`src/rtl/glitch_sweep_ctrl.sv`:
```
// Wishbone master that sweeps glitch_wb delay (inner loop) and width (outer loop), one attempt per point.
// Optional GLITCH_SWEEP_TRIG_EN: each attempt is armed only after a synchronized rising edge on trig_i.

`ifndef GLITCH_STATUS
`define GLITCH_STATUS  4'h0
`endif
`ifndef GLITCH_DELAY_0
`define GLITCH_DELAY_0 4'h1
`endif
`ifndef GLITCH_DELAY_1
`define GLITCH_DELAY_1 4'h2
`endif
`ifndef GLITCH_WIDTH
`define GLITCH_WIDTH   4'h3
`endif
`ifndef GLITCH_MODE
`define GLITCH_MODE    4'h4
`endif

module glitch_sweep_ctrl #(
  parameter int unsigned ACK_TIMEOUT = 16,
  parameter int unsigned POLL_LIMIT  = 255,
  parameter int unsigned POLL_GAP    = 4
) (
  input  logic        clk_i,
  input  logic        rst_i,
  input  logic        start_i,
  input  logic        abort_i,
  input  logic [7:0]  mode_i,
  input  logic [15:0] dly_first_i,
  input  logic [15:0] dly_last_i,
  input  logic [7:0]  dly_step_i,
  input  logic [7:0]  wid_first_i,
  input  logic [7:0]  wid_last_i,
  input  logic [7:0]  wid_step_i,
  input  logic        trig_i,
  output logic [5:2]  adr_o,
  output logic [7:0]  dat_o,
  input  logic [7:0]  dat_i,
  output logic        stb_o,
  output logic        we_o,
  input  logic        ack_i,
  output logic        busy_o,
  output logic        done_o,
  output logic        err_o,
  output logic        attempt_o,
  output logic [15:0] cur_dly_o,
  output logic [7:0]  cur_wid_o
);

  localparam int unsigned TMO_W  = (ACK_TIMEOUT > 1) ? $clog2(ACK_TIMEOUT) : 1;
  localparam int unsigned POLL_W = (POLL_LIMIT > 1) ? $clog2(POLL_LIMIT) : 1;
  localparam int unsigned GAP_W  = (POLL_GAP > 1) ? $clog2(POLL_GAP) : 1;

  typedef enum logic [3:0] {
    S_IDLE, S_WR_MODE, S_WR_D0, S_WR_D1, S_WR_WID, S_WAIT_TRIG,
    S_WR_ARM, S_GAP, S_RD_STAT, S_CHK, S_NEXT
  } state_t;

  typedef enum logic [1:0] {PH_ISSUE, PH_STB, PH_WAIT} phase_t;

  state_t            r_state;
  phase_t            r_phase;
  logic [TMO_W-1:0]  r_tmo;
  logic [POLL_W-1:0] r_poll;
  logic [GAP_W-1:0]  r_gap;
  logic              r_rdy;
  logic [5:2]        r_adr;
  logic [7:0]        r_dat;
  logic              r_we;
  logic              r_stb;
  logic              r_busy;
  logic              r_done;
  logic              r_err;
  logic              r_attempt;
  logic [15:0]       r_cur_dly;
  logic [7:0]        r_cur_wid;

  logic [5:2]        w_adr;
  logic [7:0]        w_dat;
  logic              w_we;
  logic              w_bus_st;
  state_t            w_after;
  logic [15:0]       w_dly_step;
  logic [16:0]       w_dly_sum;
  logic              w_dly_end;
  logic [7:0]        w_wid_step;
  logic [8:0]        w_wid_sum;
  logic              w_wid_end;
  logic              w_trig_go;
  logic              w_unused;

  // Stepping: a zero step counts as one; passing last or carrying out ends the axis.
  assign w_dly_step = (dly_step_i == 8'd0) ? 16'd1 : {8'd0, dly_step_i};
  assign w_dly_sum  = {1'b0, r_cur_dly} + {1'b0, w_dly_step};
  assign w_dly_end  = w_dly_sum[16] | (w_dly_sum[15:0] > dly_last_i);
  assign w_wid_step = (wid_step_i == 8'd0) ? 8'd1 : wid_step_i;
  assign w_wid_sum  = {1'b0, r_cur_wid} + {1'b0, w_wid_step};
  assign w_wid_end  = w_wid_sum[8] | (w_wid_sum[7:0] > wid_last_i);

`ifdef GLITCH_SWEEP_TRIG_EN
  logic r_trig_s1;
  logic r_trig_s2;
  logic r_trig_d;

  // r_trig_d is held high outside WAIT_TRIG so only edges seen after entry count.
  always_ff @(posedge clk_i or posedge rst_i) begin
    if (rst_i) begin
      r_trig_s1 <= 1'b0;
      r_trig_s2 <= 1'b0;
      r_trig_d  <= 1'b1;
    end else begin
      r_trig_s1 <= trig_i;
      r_trig_s2 <= r_trig_s1;
      r_trig_d  <= (r_state == S_WAIT_TRIG) ? r_trig_s2 : 1'b1;
    end
  end

  assign w_trig_go = r_trig_s2 & ~r_trig_d;
  assign w_unused  = ^dat_i[7:1];
`else
  assign w_trig_go = 1'b1;
  assign w_unused  = ^{dat_i[7:1], trig_i};
`endif

  // Bus cycle payload and successor for each bus-issuing state.
  always_comb begin
    w_adr    = `GLITCH_STATUS;
    w_dat    = 8'h00;
    w_we     = 1'b1;
    w_bus_st = 1'b1;
    w_after  = S_IDLE;
    case (r_state)
      S_WR_MODE: begin w_adr = `GLITCH_MODE;    w_dat = mode_i;           w_after = S_WR_D0;     end
      S_WR_D0:   begin w_adr = `GLITCH_DELAY_0; w_dat = r_cur_dly[7:0];   w_after = S_WR_D1;     end
      S_WR_D1:   begin w_adr = `GLITCH_DELAY_1; w_dat = r_cur_dly[15:8];  w_after = S_WR_WID;    end
      S_WR_WID:  begin w_adr = `GLITCH_WIDTH;   w_dat = r_cur_wid;        w_after = S_WAIT_TRIG; end
      S_WR_ARM:  begin w_dat = 8'h01;                                     w_after = S_GAP;       end
      S_RD_STAT: begin w_we = 1'b0;                                       w_after = S_CHK;       end
      default:   w_bus_st = 1'b0;
    endcase
  end

  always_ff @(posedge clk_i or posedge rst_i) begin
    if (rst_i) begin
      r_state   <= S_IDLE;
      r_phase   <= PH_ISSUE;
      r_tmo     <= '0;
      r_poll    <= '0;
      r_gap     <= '0;
      r_rdy     <= 1'b0;
      r_adr     <= '0;
      r_dat     <= '0;
      r_we      <= 1'b0;
      r_stb     <= 1'b0;
      r_busy    <= 1'b0;
      r_done    <= 1'b0;
      r_err     <= 1'b0;
      r_attempt <= 1'b0;
      r_cur_dly <= '0;
      r_cur_wid <= '0;
    end else begin
      r_stb     <= 1'b0;
      r_done    <= 1'b0;
      r_attempt <= 1'b0;
      if (r_state == S_IDLE) begin
        if (start_i && !abort_i) begin
          r_err     <= 1'b0;
          r_cur_dly <= dly_first_i;
          r_cur_wid <= wid_first_i;
          r_busy    <= 1'b1;
          r_phase   <= PH_ISSUE;
          r_state   <= S_WR_MODE;
        end
      end else if (w_bus_st && r_phase != PH_ISSUE) begin
        // Outstanding bus cycle: abort is not sampled until it completes.
        if (r_phase == PH_STB) begin
          r_phase <= PH_WAIT;
          r_tmo   <= '0;
        end else if (ack_i) begin
          if (!r_we) r_rdy <= dat_i[0];
          if (r_state == S_WR_ARM) r_poll <= '0;
          r_gap   <= '0;
          r_phase <= PH_ISSUE;
          r_state <= w_after;
        end else if (r_tmo == TMO_W'(ACK_TIMEOUT - 1)) begin
          r_err   <= 1'b1;
          r_busy  <= 1'b0;
          r_phase <= PH_ISSUE;
          r_state <= S_IDLE;
        end else begin
          r_tmo <= r_tmo + TMO_W'(1);
        end
      end else if (abort_i) begin
        r_busy  <= 1'b0;
        r_phase <= PH_ISSUE;
        r_state <= S_IDLE;
      end else if (w_bus_st) begin
        r_stb   <= 1'b1;
        r_adr   <= w_adr;
        r_dat   <= w_dat;
        r_we    <= w_we;
        r_phase <= PH_STB;
      end else begin
        case (r_state)
          S_WAIT_TRIG: if (w_trig_go) r_state <= S_WR_ARM;
          S_GAP: begin
            if (r_gap == GAP_W'(POLL_GAP - 1)) begin
              r_gap   <= '0;
              r_state <= S_RD_STAT;
            end else begin
              r_gap <= r_gap + GAP_W'(1);
            end
          end
          S_CHK: begin
            if (r_rdy) begin
              r_attempt <= 1'b1;
              r_state   <= S_NEXT;
            end else if (r_poll == POLL_W'(POLL_LIMIT - 1)) begin
              r_err   <= 1'b1;
              r_busy  <= 1'b0;
              r_state <= S_IDLE;
            end else begin
              r_poll  <= r_poll + POLL_W'(1);
              r_state <= S_GAP;
            end
          end
          S_NEXT: begin
            if (!w_dly_end) begin
              r_cur_dly <= w_dly_sum[15:0];
              r_state   <= S_WR_D0;
            end else if (!w_wid_end) begin
              r_cur_dly <= dly_first_i;
              r_cur_wid <= w_wid_sum[7:0];
              r_state   <= S_WR_D0;
            end else begin
              r_done  <= 1'b1;
              r_busy  <= 1'b0;
              r_state <= S_IDLE;
            end
          end
          default: begin
            r_busy  <= 1'b0;
            r_state <= S_IDLE;
          end
        endcase
      end
    end
  end

  assign adr_o     = r_adr;
  assign dat_o     = r_dat;
  assign we_o      = r_we;
  assign stb_o     = r_stb;
  assign busy_o    = r_busy;
  assign done_o    = r_done;
  assign err_o     = r_err;
  assign attempt_o = r_attempt;
  assign cur_dly_o = r_cur_dly;
  assign cur_wid_o = r_cur_wid;

endmodule
```
`config.mk`:
```
export PLATFORM = asap7
export DESIGN_NAME = glitch_sweep_ctrl
export DESIGN_NICKNAME = d
export VERILOG_FILES = /design/src/rtl/glitch_sweep_ctrl.sv
export SDC_FILE = /design/constraint.sdc
export NUM_CORES = 1
export LEC_CHECK = 0
export ABC_AREA = 1
export BUFFER_PORTS_ARGS = -buffer_cell BUFx2_ASAP7_75t_R
export CELL_PAD_IN_SITES_DETAIL_PLACEMENT = 1
export CELL_PAD_IN_SITES_GLOBAL_PLACEMENT = 2
export CORE_UTILIZATION = 33
export CORNER = TC
export CTS_CLUSTER_SIZE = 24
export DETAILED_ROUTE_END_ITERATION = 8
export PLACE_DENSITY = 0.82
export REMOVE_ABC_BUFFERS = 1
export SKIP_LAST_GASP = 1
export SLEW_MARGIN = 20
export SYNTH_ARGS = -nofsm -noshare
export SYNTH_HDL_FRONTEND = slang
export SYNTH_SLANG_ARGS = --single-unit
```
`constraint.sdc`:
```
# times in ps, capacitances in fF
create_clock -name clk_i -period 513 [get_ports clk_i]
set_clock_uncertainty 10 [all_clocks]
set_input_delay 0 -clock clk_i [delete_from_list [all_inputs] [get_ports clk_i]]
set_output_delay 0 -clock clk_i [all_outputs]
set_load 5 [all_outputs]
```
==> summary.md, run 1 <==
| Metric | Value |
|---|---|
| Outcome | `finished, violations left` |
| Failing checks | `negative setup slack` |
| Layout Area Growth over Synthesis | `36.3%` |
| Average vias per placed instance | `6.33` |
| Die footprint | `344 sq um` |
| Peak VDD IR | `0.00457 V` |
| Share of cells above drive strength 1 | `0.424` |
| Tot GR Track Use | `0.0912` |
| Row count | `60` |
| Worst path max stage delay | `78 ps` |
| DRT Wirelength | `2570 um` |
| Routed len/inst | `2.02 um` |
| CTS Sinks | `62` |
| CP delay by family, top | `compound AO/OA/AOI/OAI gates` |
| Final Hold Vio Count | `0` |
| Initial core utilization | `0.339` |
| Warnings, synthesis | `1` |
| Antenna-violating nets left | `0` |
| CP required | `549 ps` |
| Max layer used | `M5` |
| Pwr Total | `0.00177 W` |
| Global route overflow | `0` |
| Vias in the first global route | `7962` |
| I/O Pins | `128` |
| Pin count of the biggest net entering global routing | `50` |
| #FFs+latches synth | `62` |
| Most common cell after layout, fill and taps aside | `BUFx2` |
| Period minus WS final | `538 ps` |
| Critical path's slowest cell | `DFFASRHQNx1` |
| CP Launch Type | `flip-flop` |
| Hold Slack | `0.522 ps` |
| Pwr dens | `14400 nW/um^2` |
| Cells after synthesis | `759` |
| CTS tree | `built` |
| Clock buffer depth | `2` |
| Most frequent cells in the layout | `BUFx2, INVx1, OAI21x1` |
| First-pass GRT wire length | `3990 um` |
| Total CTS buffers | `9` |
| Vias after detailed routing | `8045` |
| Most frequent cell on the critical path | `OAI21x1` |
| Slew of the pin with the lowest slew margin | `160 ps` |
| Final Max Tran Viols | `0` |
| Crit path kind | `reg -> reg` |
| Final Cycle Share | `1.05` |
| Max frequency | `1860 MHz` |
| Unrepaired setup endpoints after global routing | `true` |
| Critical path buffers and inverters | `4` |
| Final nets | `1236` |
| Critical Path Fanout Max | `6` |
| Crit-path cells | `XOR2x2, OAI21x1, AOI21x1, OAI21x1, OAI21x1, NOR3x2, BUFx6f, BUFx3, AOI21x1, OAI21x1, NAND2x1, NOR2x1, NAND2x1, NAND2x1, OAI21x1, NAND2x2, BUFx6f, NOR2x2, BUFx6f, OAI21x1, OAI21x1` |
| Chip height | `18.5 um` |
| Setup violations, final | `26` |
| # DRC | `0` |
| Core region area | `267 sq um` |
| Total number of H-tree levels | `3` |
| Global placer's final weighted congestion | `0.579` |
| Maximum Capacitance Violations | `0` |
| DRT M2 WL | `987 um` |
| Worst slew margin | `0.501` |
| Setup tns final | `-525 ps` |
| DR iter-0 viols | `92` |
| Seq/Total Area, Yosys | `0.260` |
| Netlist Area Pre-Place | `90.4 sq um` |
| Lkg Pwr | `95.1 nW` |
| Buffers on Ports | `118` |
| Die Width | `18.5 um` |
| N_diodes | `0` |
| Syn_area_per_cell | `0.119 sq um` |
| Hold WC Path Type | `in -> async` |
| WP data arrival | `574 ps` |
| Synth async-reset ratio | `1.00` |
| Routed M3 length | `1340 um` |
| Routed wl M4 | `155 um` |
| Clock transition at the registers of the reported paths | `22 ps` |
| Final HPWL DP | `2020 um` |
| CP Capture Type | `flip-flop` |
| First-pass DRT Iterations | `3` |
| Root Buffer | `BUFx4` |
| Worst-Skew Late Latency | `64 ps` |
| Worst setup slack after layout | `-25.3 ps` |
| Top FF cell, synth | `DFFASRHQNx1` |
| Count of cell types in the netlist | `46` |
routing by layer:
metal	vias up	global-route usage
M5	0	0.0223
M4	75	0.0191
M7	-	0
M2	4511	0.198
M3	311	0.201
M6	0	0
M1	3148	-
synthesized netlist by cell type, drive strengths merged (4+ instances only):
cell type | count | area share
NOR2 | 98 | 0.096
XOR2 | 25 | 0.044
OAI21 | 103 | 0.13
NAND3 | 10 | 0.019
AOI21 | 33 | 0.043
AO22 | 9 | 0.013
XNOR2 | 10 | 0.018
AND3 | 25 | 0.024
DFFASRHQN | 62 | 0.26
FA | 4 | 0.0090
AO221 | 10 | 0.016
NOR3 | 9 | 0.017
AND2 | 28 | 0.028
AO21 | 45 | 0.044
OA21 | 21 | 0.024
NAND2 | 58 | 0.062
OR3 | 8 | 0.0077
AO32 | 4 | 0.0052
INV | 150 | 0.076
BUF | 25 | 0.032
stage by stage:
stage	setup WS (ps)	area, sq um	util	std cells
2_1_floorplan	-75.6	90.1	-	795
3_3_place_gp	-12.9	110	0.413	1117
3_5_place_dp	-20.5	110	0.413	1117
4_1_cts	-20.0	123	0.460	1265
5_1_grt	-41.1	123	0.462	1270
6_report	-25.3	123	0.462	1270
worst paths after layout:
| kind | startpoint | end | slack [ps] | depth (start not counted) |
|---|---|---|---|---|
| worst min register to register | busy_o$_DFFE_PP0P_ | busy_o$_DFFE_PP0P_ | 46 | 1 |
| worst max-delay path | cur_dly_o[6]$_DFFE_PP0P_ | cur_dly_o[15]$_DFFE_PP0P_ | -25 | 21 |
| max in group asynchronous | rst_i | cur_wid_o[2]$_DFFE_PP0P_ | 426 | 6 |
| min in group clk_i | mode_i[7] | dat_o[7]$_DFFE_PP0P_ | 2 | 5 |
| worst min-delay path | rst_i | stb_o$_DFF_PP0_ | 0.5 | 6 |
| worst max register to register | cur_dly_o[6]$_DFFE_PP0P_ | cur_dly_o[15]$_DFFE_PP0P_ | -25 | 21 |
power breakdown:
part | switching [W] | internal (W) | total (W)
combinational | 0.000788 | 0.000595 | 0.00138
clock | 0.0000551 | 0.0000564 | 0.000111
sequential | 0.0000573 | 0.000218 | 0.000275
total | 0.000900 | 0.000870 | 0.00177
flip-flops by register name, indices dropped and copies added (netlist names), 2 cells and up:
signal and cells:
cur_wid_o 8, adr_o 3, r_gap 2, r_phase 2, r_state 4, r_tmo 4, dat_o 8, r_poll 8
cur_dly_o 16
cells by family (layout without fill, tap and decap cells):
| kind of cell | Yosys count | after routing | synth area share |
|---|---|---|---|
| xor gates and xnor gates | 35 | 35 | 0.0624 |
| and+or+nand+nor | 246 | 247 | 0.266 |
| DFF | 62 | 62 | 0.260 |
| AOI/OAI and AO/OA | 232 | 232 | 0.289 |
| other | 2 | 63 | 0.000968 |
| adders and majority gates | 7 | 7 | 0.0134 |
| buffers and inverters | 175 | 504 | 0.109 |
worst reg2reg max path, stage delays in order (launching register included):
cell         delay, ps
DFFASRHQNx1         78
XOR2x2              49
OAI21x1             15
AOI21x1             20
OAI21x1             16
OAI21x1             30
NOR3x2              34
BUFx6f              29
BUFx3               18
AOI21x1             13
OAI21x1             12
NAND2x1             14
NOR2x1              19
NAND2x1             17
NAND2x1             12
OAI21x1             19
NAND2x2             14
BUFx6f              22
NOR2x2              21
BUFx6f              27
OAI21x1             17
OAI21x1             15
area by class of cell:
cell class	instances	area [sq um]
Tap cell	120	3.50
Inverter	150	6.94
Fill cell	1940	144
Multi-Input combinational cell	521	57.5
Tie cell	63	2.76
Clock buffer	13	1.55
Timing Repair Buffer	339	27.2
Clock inverter	2	0.175
Sequential cell	62	23.5
timing repair:
item,CTS,global route
pin swaps,21,16
gates resized for setup,13,2
hold endpoints to repair,52,2
endpoints found under the setup margin,26,27
setup buffers,13,3
hold buffers,117,2
gates cloned,3,0
Power figures use the tool's default switching activity.
==> inputs of run 2 (changes only) <==
--- a/config.mk
+++ b/config.mk
@@ -6,7 +6,7 @@
 export NUM_CORES = 1
 export LEC_CHECK = 0
 export ABC_AREA = 1
-export BUFFER_PORTS_ARGS = -buffer_cell BUFx2_ASAP7_75t_R
+export BUFFER_PORTS_ARGS = -buffer_cell BUFx3_ASAP7_75t_R
 export CELL_PAD_IN_SITES_DETAIL_PLACEMENT = 1
 export CELL_PAD_IN_SITES_GLOBAL_PLACEMENT = 2
 export CORE_UTILIZATION = 33
==> summary.md, run 2 (synthesized netlist as in run 1, its figures left out) <==
| Metric | Value |
|---|---|
| Post-DP Area | `112 sq um` |
| # DRC | `0` |
| Period minus WS final | `530 ps` |
| CP Launch Type | `flip-flop` |
| Final nets | `1233` |
| Root Buffer | `BUFx4` |
| Most frequent cells in the layout | `BUFx3, INVx1, BUFx2` |
| Int Pwr | `0.000884 W` |
| Total number of H-tree levels | `3` |
| First-pass DRT Iterations | `3` |
| Vias after detailed routing | `7950` |
| Vias in the first global route | `7789` |
| CP required | `550 ps` |
| Final Max Tran Viols | `0` |
| Share of cells above drive strength 1 | `0.419` |
| Maximum Capacitance Violations | `0` |
| Sequential Power Share | `0.156` |
| N_diodes | `0` |
| Buffers on Ports | `118` |
| Slew of the pin with the lowest slew margin | `143 ps` |
| DRT Wirelength | `2530 um` |
| Setup violations, final | `25` |
| Chip height | `18.5 um` |
| Average vias per placed instance | `6.27` |
| Routed M3 length | `1350 um` |
| WP data arrival | `567 ps` |
| Sw power | `0.000888 W` |
| First-pass GRT wire length | `3950 um` |
| Worst-Skew Late Latency | `64 ps` |
| Total CTS buffers | `9` |
| CTS Sinks | `62` |
| Initial core utilization | `0.339` |
| Outcome | `finished, violations left` |
| Core region area | `267 sq um` |
| Hold Slack | `2.34 ps` |
| Critical Path Fanout Max | `10` |
| DR iter-0 viols | `121` |
| Clock buffer depth | `2` |
| Sw Share | `0.501` |
| Unrepaired setup endpoints after global routing | `true` |
| Global route overflow | `0` |
| Post-Place Setup Slack | `-22.8 ps` |
| Die footprint | `344 sq um` |
| Global placer's final weighted congestion | `0.588` |
| Most common cell after layout, fill and taps aside | `BUFx3` |
| Final Hold Vio Count | `0` |
| Hold WC Path Type | `in -> reg` |
| I/O Pins | `128` |
| Crit path kind | `reg -> reg` |
| Failing checks | `negative setup slack` |
| Combinational fraction of design power | `0.780` |
| Clock transition at the registers of the reported paths | `23 ps` |
| Final Cycle Share | `1.03` |
| Die Width | `18.5 um` |
| Lkg Pwr | `97.6 nW` |
| Reg2reg path depth | `19` |
| Number of cells on the worst hold path | `5` |
| CP Capture Type | `flip-flop` |
| Fin area | `124 sq um` |
| Final Util | `0.465` |
| Max frequency | `1890 MHz` |
| Worst setup slack after layout | `-17.2 ps` |
| Worst slew margin | `0.555` |
| Clock share of power | `0.064` |
| DRT M2 WL | `934 um` |
| CTS tree | `built` |
| Antenna-violating nets left | `0` |
| Tot GR Track Use | `0.0903` |
| Routed len/inst | `1.99 um` |
| Pin count of the biggest net entering global routing | `48` |
| Pwr dens | `14300 nW/um^2` |
| Max reg flops | `16` |
| Final HPWL DP | `2050 um` |
| Routed wl M4 | `162 um` |
| Peak VDD IR | `0.00527 V` |
| Layout Area Growth over Synthesis | `37.2%` |
| Row count | `60` |
| # fillers | `1924` |
[run 2: cell types whose count changed in the layout (fill, tap and decap cells not counted), moves of 4 or more]
cell | previous run | this run
NOR2x1 | 89 | 93
BUFx2 | 238 | 125
BUFx3 | 84 | 200
BUFx6f | 17 | 13
NOR2x2 | 9 | 5
[run 2: layout make-up]
type	count	area, sq um	share of cell area
repair buffers	337	28.4	0.229
multi-input cells	520	57.1	0.461
well taps	120	3.50	0.0282
clock buffers	13	1.57	0.0127
flip-flops and latches	62	23.5	0.190
clock inverters	2	0.160	0.00129
tie cells	63	2.76	0.0222
inverters	150	6.94	0.0560
[run 2: through the flow]
| step | setup TNS [ps] | power [W] | cells |
|---|---|---|---|
| CTS | -282 | 0.00177 | 1262 |
| detailed placement | -366 | 0.00161 | 1120 |
| global route | -864 | 0.00185 | 1267 |
| finish | -259 | 0.00177 | 1267 |
| floorplan | -1723 | 0.00124 | 795 |
| global placement | -194 | 0.00160 | 1120 |
[run 2: what timing repair did]
action / CTS / global route
setup buffers: 5 / 3
hold buffers: 122 / 2
endpoints found under the hold margin: 56 / 2
cloned: 0 / 0
resized for setup: 5 / 0
setup endpoints to repair: 26 / 27
pin swaps: 9 / 6
[run 2: power groups by stage]
| stage | clock network [W] | registers, W | logic, W |
|---|---|---|---|
| after floorplan | 0 | 0.000277 | 0.000963 |
| after global placement | 0 | 0.000279 | 0.00132 |
| after detailed placement | 0 | 0.000280 | 0.00133 |
| after CTS | 0.000115 | 0.000277 | 0.00138 |
| after global routing | 0.000120 | 0.000280 | 0.00145 |
| final | 0.000114 | 0.000276 | 0.00138 |
[run 2: path summary, 6_finish.rpt]
check / from / to / slack (ps)
worst min-delay path: mode_i[7] / dat_o[7]$_DFFE_PP0P_ / 2
worst max register to register: cur_dly_o[6]$_DFFE_PP0P_ / cur_dly_o[1]$_DFFE_PP0P_ / -17
max in group asynchronous: rst_i / cur_wid_o[2]$_DFFE_PP0P_ / 432
worst max-delay path: cur_dly_o[6]$_DFFE_PP0P_ / cur_dly_o[1]$_DFFE_PP0P_ / -17
worst min register to register: busy_o$_DFFE_PP0P_ / busy_o$_DFFE_PP0P_ / 47
min in group asynchronous: rst_i / stb_o$_DFF_PP0_ / 4
[run 2: critical path, stage by stage (launching register included)]
cell	delay (ps)
DFFASRHQNx1	77
XOR2x2	47
OAI21x1	16
AOI21x1	21
OAI21x1	16
OAI21x1	30
NOR3x2	33
BUFx6f	29
OAI21x1	17
INVx1	13
OAI21x1	14
NOR2x1	18
NAND3x1	24
NOR2x1	18
OAI21x1	20
NAND2x2	18
AOI21x1	22
BUFx6f	32
OAI21x1	17
OAI21x1	14
[run 2: routing by layer]
| metal | track usage | vias up | share of wire |
|---|---|---|---|
| M7 | 0 | - | 0 |
| M4 | 0.0202 | 81 | 0.064 |
| M3 | 0.201 | 333 | 0.54 |
| M6 | 0 | 0 | 0 |
| M1 | - | 3141 | - |
| M2 | 0.193 | 4395 | 0.37 |
| M5 | 0.0207 | 0 | 0.031 |
==> inputs of run 3 (changes only) <==
--- a/config.mk
+++ b/config.mk
@@ -8,12 +8,12 @@
 export ABC_AREA = 1
 export BUFFER_PORTS_ARGS = -buffer_cell BUFx3_ASAP7_75t_R
 export CELL_PAD_IN_SITES_DETAIL_PLACEMENT = 1
-export CELL_PAD_IN_SITES_GLOBAL_PLACEMENT = 2
-export CORE_UTILIZATION = 33
+export CELL_PAD_IN_SITES_GLOBAL_PLACEMENT = 1
+export CORE_UTILIZATION = 40
 export CORNER = TC
 export CTS_CLUSTER_SIZE = 24
 export DETAILED_ROUTE_END_ITERATION = 8
-export PLACE_DENSITY = 0.82
+export PLACE_DENSITY = 0.81
 export REMOVE_ABC_BUFFERS = 1
 export SKIP_LAST_GASP = 1
 export SLEW_MARGIN = 20
==> summary.md, run 3 (synthesized netlist as in run 1, its figures left out) <==
| Metric | Value |
|---|---|
| Outcome | `finished, violations left` |
| Failing checks | `negative setup slack` |
| Buffers on Ports | `118` |
| Row count | `55` |
| Maximum Capacitance Violations | `0` |
| Max frequency | `1850 MHz` |
| Worst-Skew Late Latency | `64 ps` |
| Average vias per placed instance | `6.63` |
| Vias after detailed routing | `8324` |
| Final Hold Vio Count | `0` |
| Slew of the pin with the lowest slew margin | `157 ps` |
| Crit-path cells | `XOR2x2, OAI21x1, AOI21x1, OAI21x1, OAI21x1, NOR3x2, NAND2x2, NAND3x1, NAND2x1, NOR2x1, NAND3x1, NOR2x1, OAI21x1, NAND2x2, AOI21x1, BUFx10, OAI21x1, OAI21x1` |
| Final Max Tran Viols | `0` |
| Crit path kind | `reg -> reg` |
| Global placer's final weighted congestion | `0.598` |
| Chip height | `17.0 um` |
| Worst path max stage delay | `80 ps` |
| CTS Sinks | `62` |
| Die Width | `17.0 um` |
| Hold WC Path Type | `in -> reg` |
| CTS tree | `built` |
| N_diodes | `0` |
| Root Buffer | `BUFx4` |
| First-pass DRT Iterations | `4` |
| CP Launch Type | `flip-flop` |
| Lkg Pwr | `96.7 nW` |
| Die footprint | `290 sq um` |
| Final HPWL DP | `1990 um` |
| Critical Path Fanout Max | `8` |
| Unrepaired setup endpoints after global routing | `true` |
| Global route overflow | `0` |
| Final nets | `1231` |
| CP delay by family, top | `simple AND/OR/NAND/NOR gates` |
| Pin count of the biggest net entering global routing | `33` |
| First-pass GRT wire length | `4180 um` |
| Most frequent cell on the critical path | `OAI21x1` |
| Worst slew margin | `0.511` |
| Dpl cells | `1110` |
| Layout Cells excl Fill | `1256` |
| Total CTS buffers | `9` |
| Total number of H-tree levels | `3` |
| Routed len/inst | `2.16 um` |
| DR iter-0 viols | `122` |
| Clock transition at the registers of the reported paths | `23 ps` |
| Layout Area Growth over Synthesis | `36.3%` |
| Antenna-violating nets left | `0` |
| # DRC | `0` |
| Final Cycle Share | `1.05` |
| Share of cells above drive strength 1 | `0.418` |
| Period minus WS final | `539 ps` |
| Tot GR Track Use | `0.114` |
| Initial core utilization | `0.407` |
| Pwr dens | `14400 nW/um^2` |
| # fillers | `1739` |
| Clock buffer depth | `2` |
| Most frequent cells in the layout | `BUFx3, INVx1, BUFx2` |
| DRT Wirelength | `2720 um` |
| Core region area | `222 sq um` |
| CP required | `549 ps` |
| Max reg flops | `16` |
| WP data arrival | `576 ps` |
| Vias in the first global route | `8269` |
| CP Capture Type | `flip-flop` |
| Peak VDD IR | `0.00434 V` |
| I/O Pins | `128` |
| Critical path buffers and inverters | `1` |
| Worst setup slack after layout | `-26.4 ps` |
| Critical path's slowest cell | `DFFASRHQNx1` |
| Setup violations, final | `27` |
| Post-Place Setup Slack | `-21.7 ps` |
| Most common cell after layout, fill and taps aside | `BUFx3` |
-- run 3: through the flow --
step	TNS [ps]	instance area [sq um]	util	total power, W	hold slack [ps]
after global routing	-1025	123	0.555	0.00184	0.00228
final	-498	123	0.555	0.00177	2.67
after global placement	-220	112	0.503	0.00158	13.5
after floorplan	-1723	90.1	-	0.00124	-2.39
after CTS	-228	123	0.552	0.00175	0.164
after detailed placement	-433	112	0.503	0.00160	14.7
-- run 3: power breakdown --
part           internal, W  leakage [nW]  switching [W]
clock            0.0000475          1.82      0.0000548
combinational     0.000607          84.7       0.000787
sequential        0.000218          10.2      0.0000585
-- run 3: timing repair --
| action | 4_1_cts | 5_1_grt |
|---|---|---|
| resized for setup | 7 | 2 |
| hold buffers | 119 | 1 |
| cloned | 1 | 0 |
| hold endpoints to repair | 71 | 1 |
| setup buffers | 5 | 4 |
| pin swaps | 17 | 7 |
| setup endpoints to repair | 26 | 27 |
-- run 3: layout make-up --
type	count	area (sq um)	area share
clock buffer	13	1.34	0.0109
clock inverter	3	0.219	0.00178
inverter	150	6.94	0.0563
multi-input combinational	520	57.0	0.463
sequential	62	23.5	0.191
tap	110	3.21	0.0260
tie	63	2.76	0.0224
timing repair buffer	335	28.2	0.229
-- run 3: tightest hold or removal path, delay by kind of cell --
family	cells	cell delay, ps
compound gates	3	53
buf+inv	1	16
xor+xnor	1	24
-- run 3: path summary, 6_finish.rpt --
check | from | to | slack (ps) | cells past startpoint
setup / recovery | cur_dly_o[6]$_DFFE_PP0P_ | cur_dly_o[1]$_DFFE_PP0P_ | -26 | 18
hold / removal | wid_step_i[5] | cur_wid_o[6]$_DFFE_PP0P_ | 3 | 5
setup reg to reg | cur_dly_o[6]$_DFFE_PP0P_ | cur_dly_o[1]$_DFFE_PP0P_ | -26 | 18
hold reg to reg | busy_o$_DFFE_PP0P_ | busy_o$_DFFE_PP0P_ | 46 | 1
max in group asynchronous | rst_i | cur_dly_o[13]$_DFFE_PP0P_ | 428 | 6
min in group asynchronous | rst_i | adr_o[4]$_DFFE_PP0P_ | 9 | 6
-- run 3: metal layers --
metal / GRT usage / wire length (um) / part of all wire / vias up
M1: - / - / - / 3138
M3: 0.253 / 1420 / 0.52 / 504
M6: 0 / 0 / 0 / 0
M7: 0 / 0 / 0 / -
M5: 0.0326 / 118 / 0.043 / 0
M2: 0.244 / 938 / 0.35 / 4584
M4: 0.0216 / 238 / 0.088 / 98
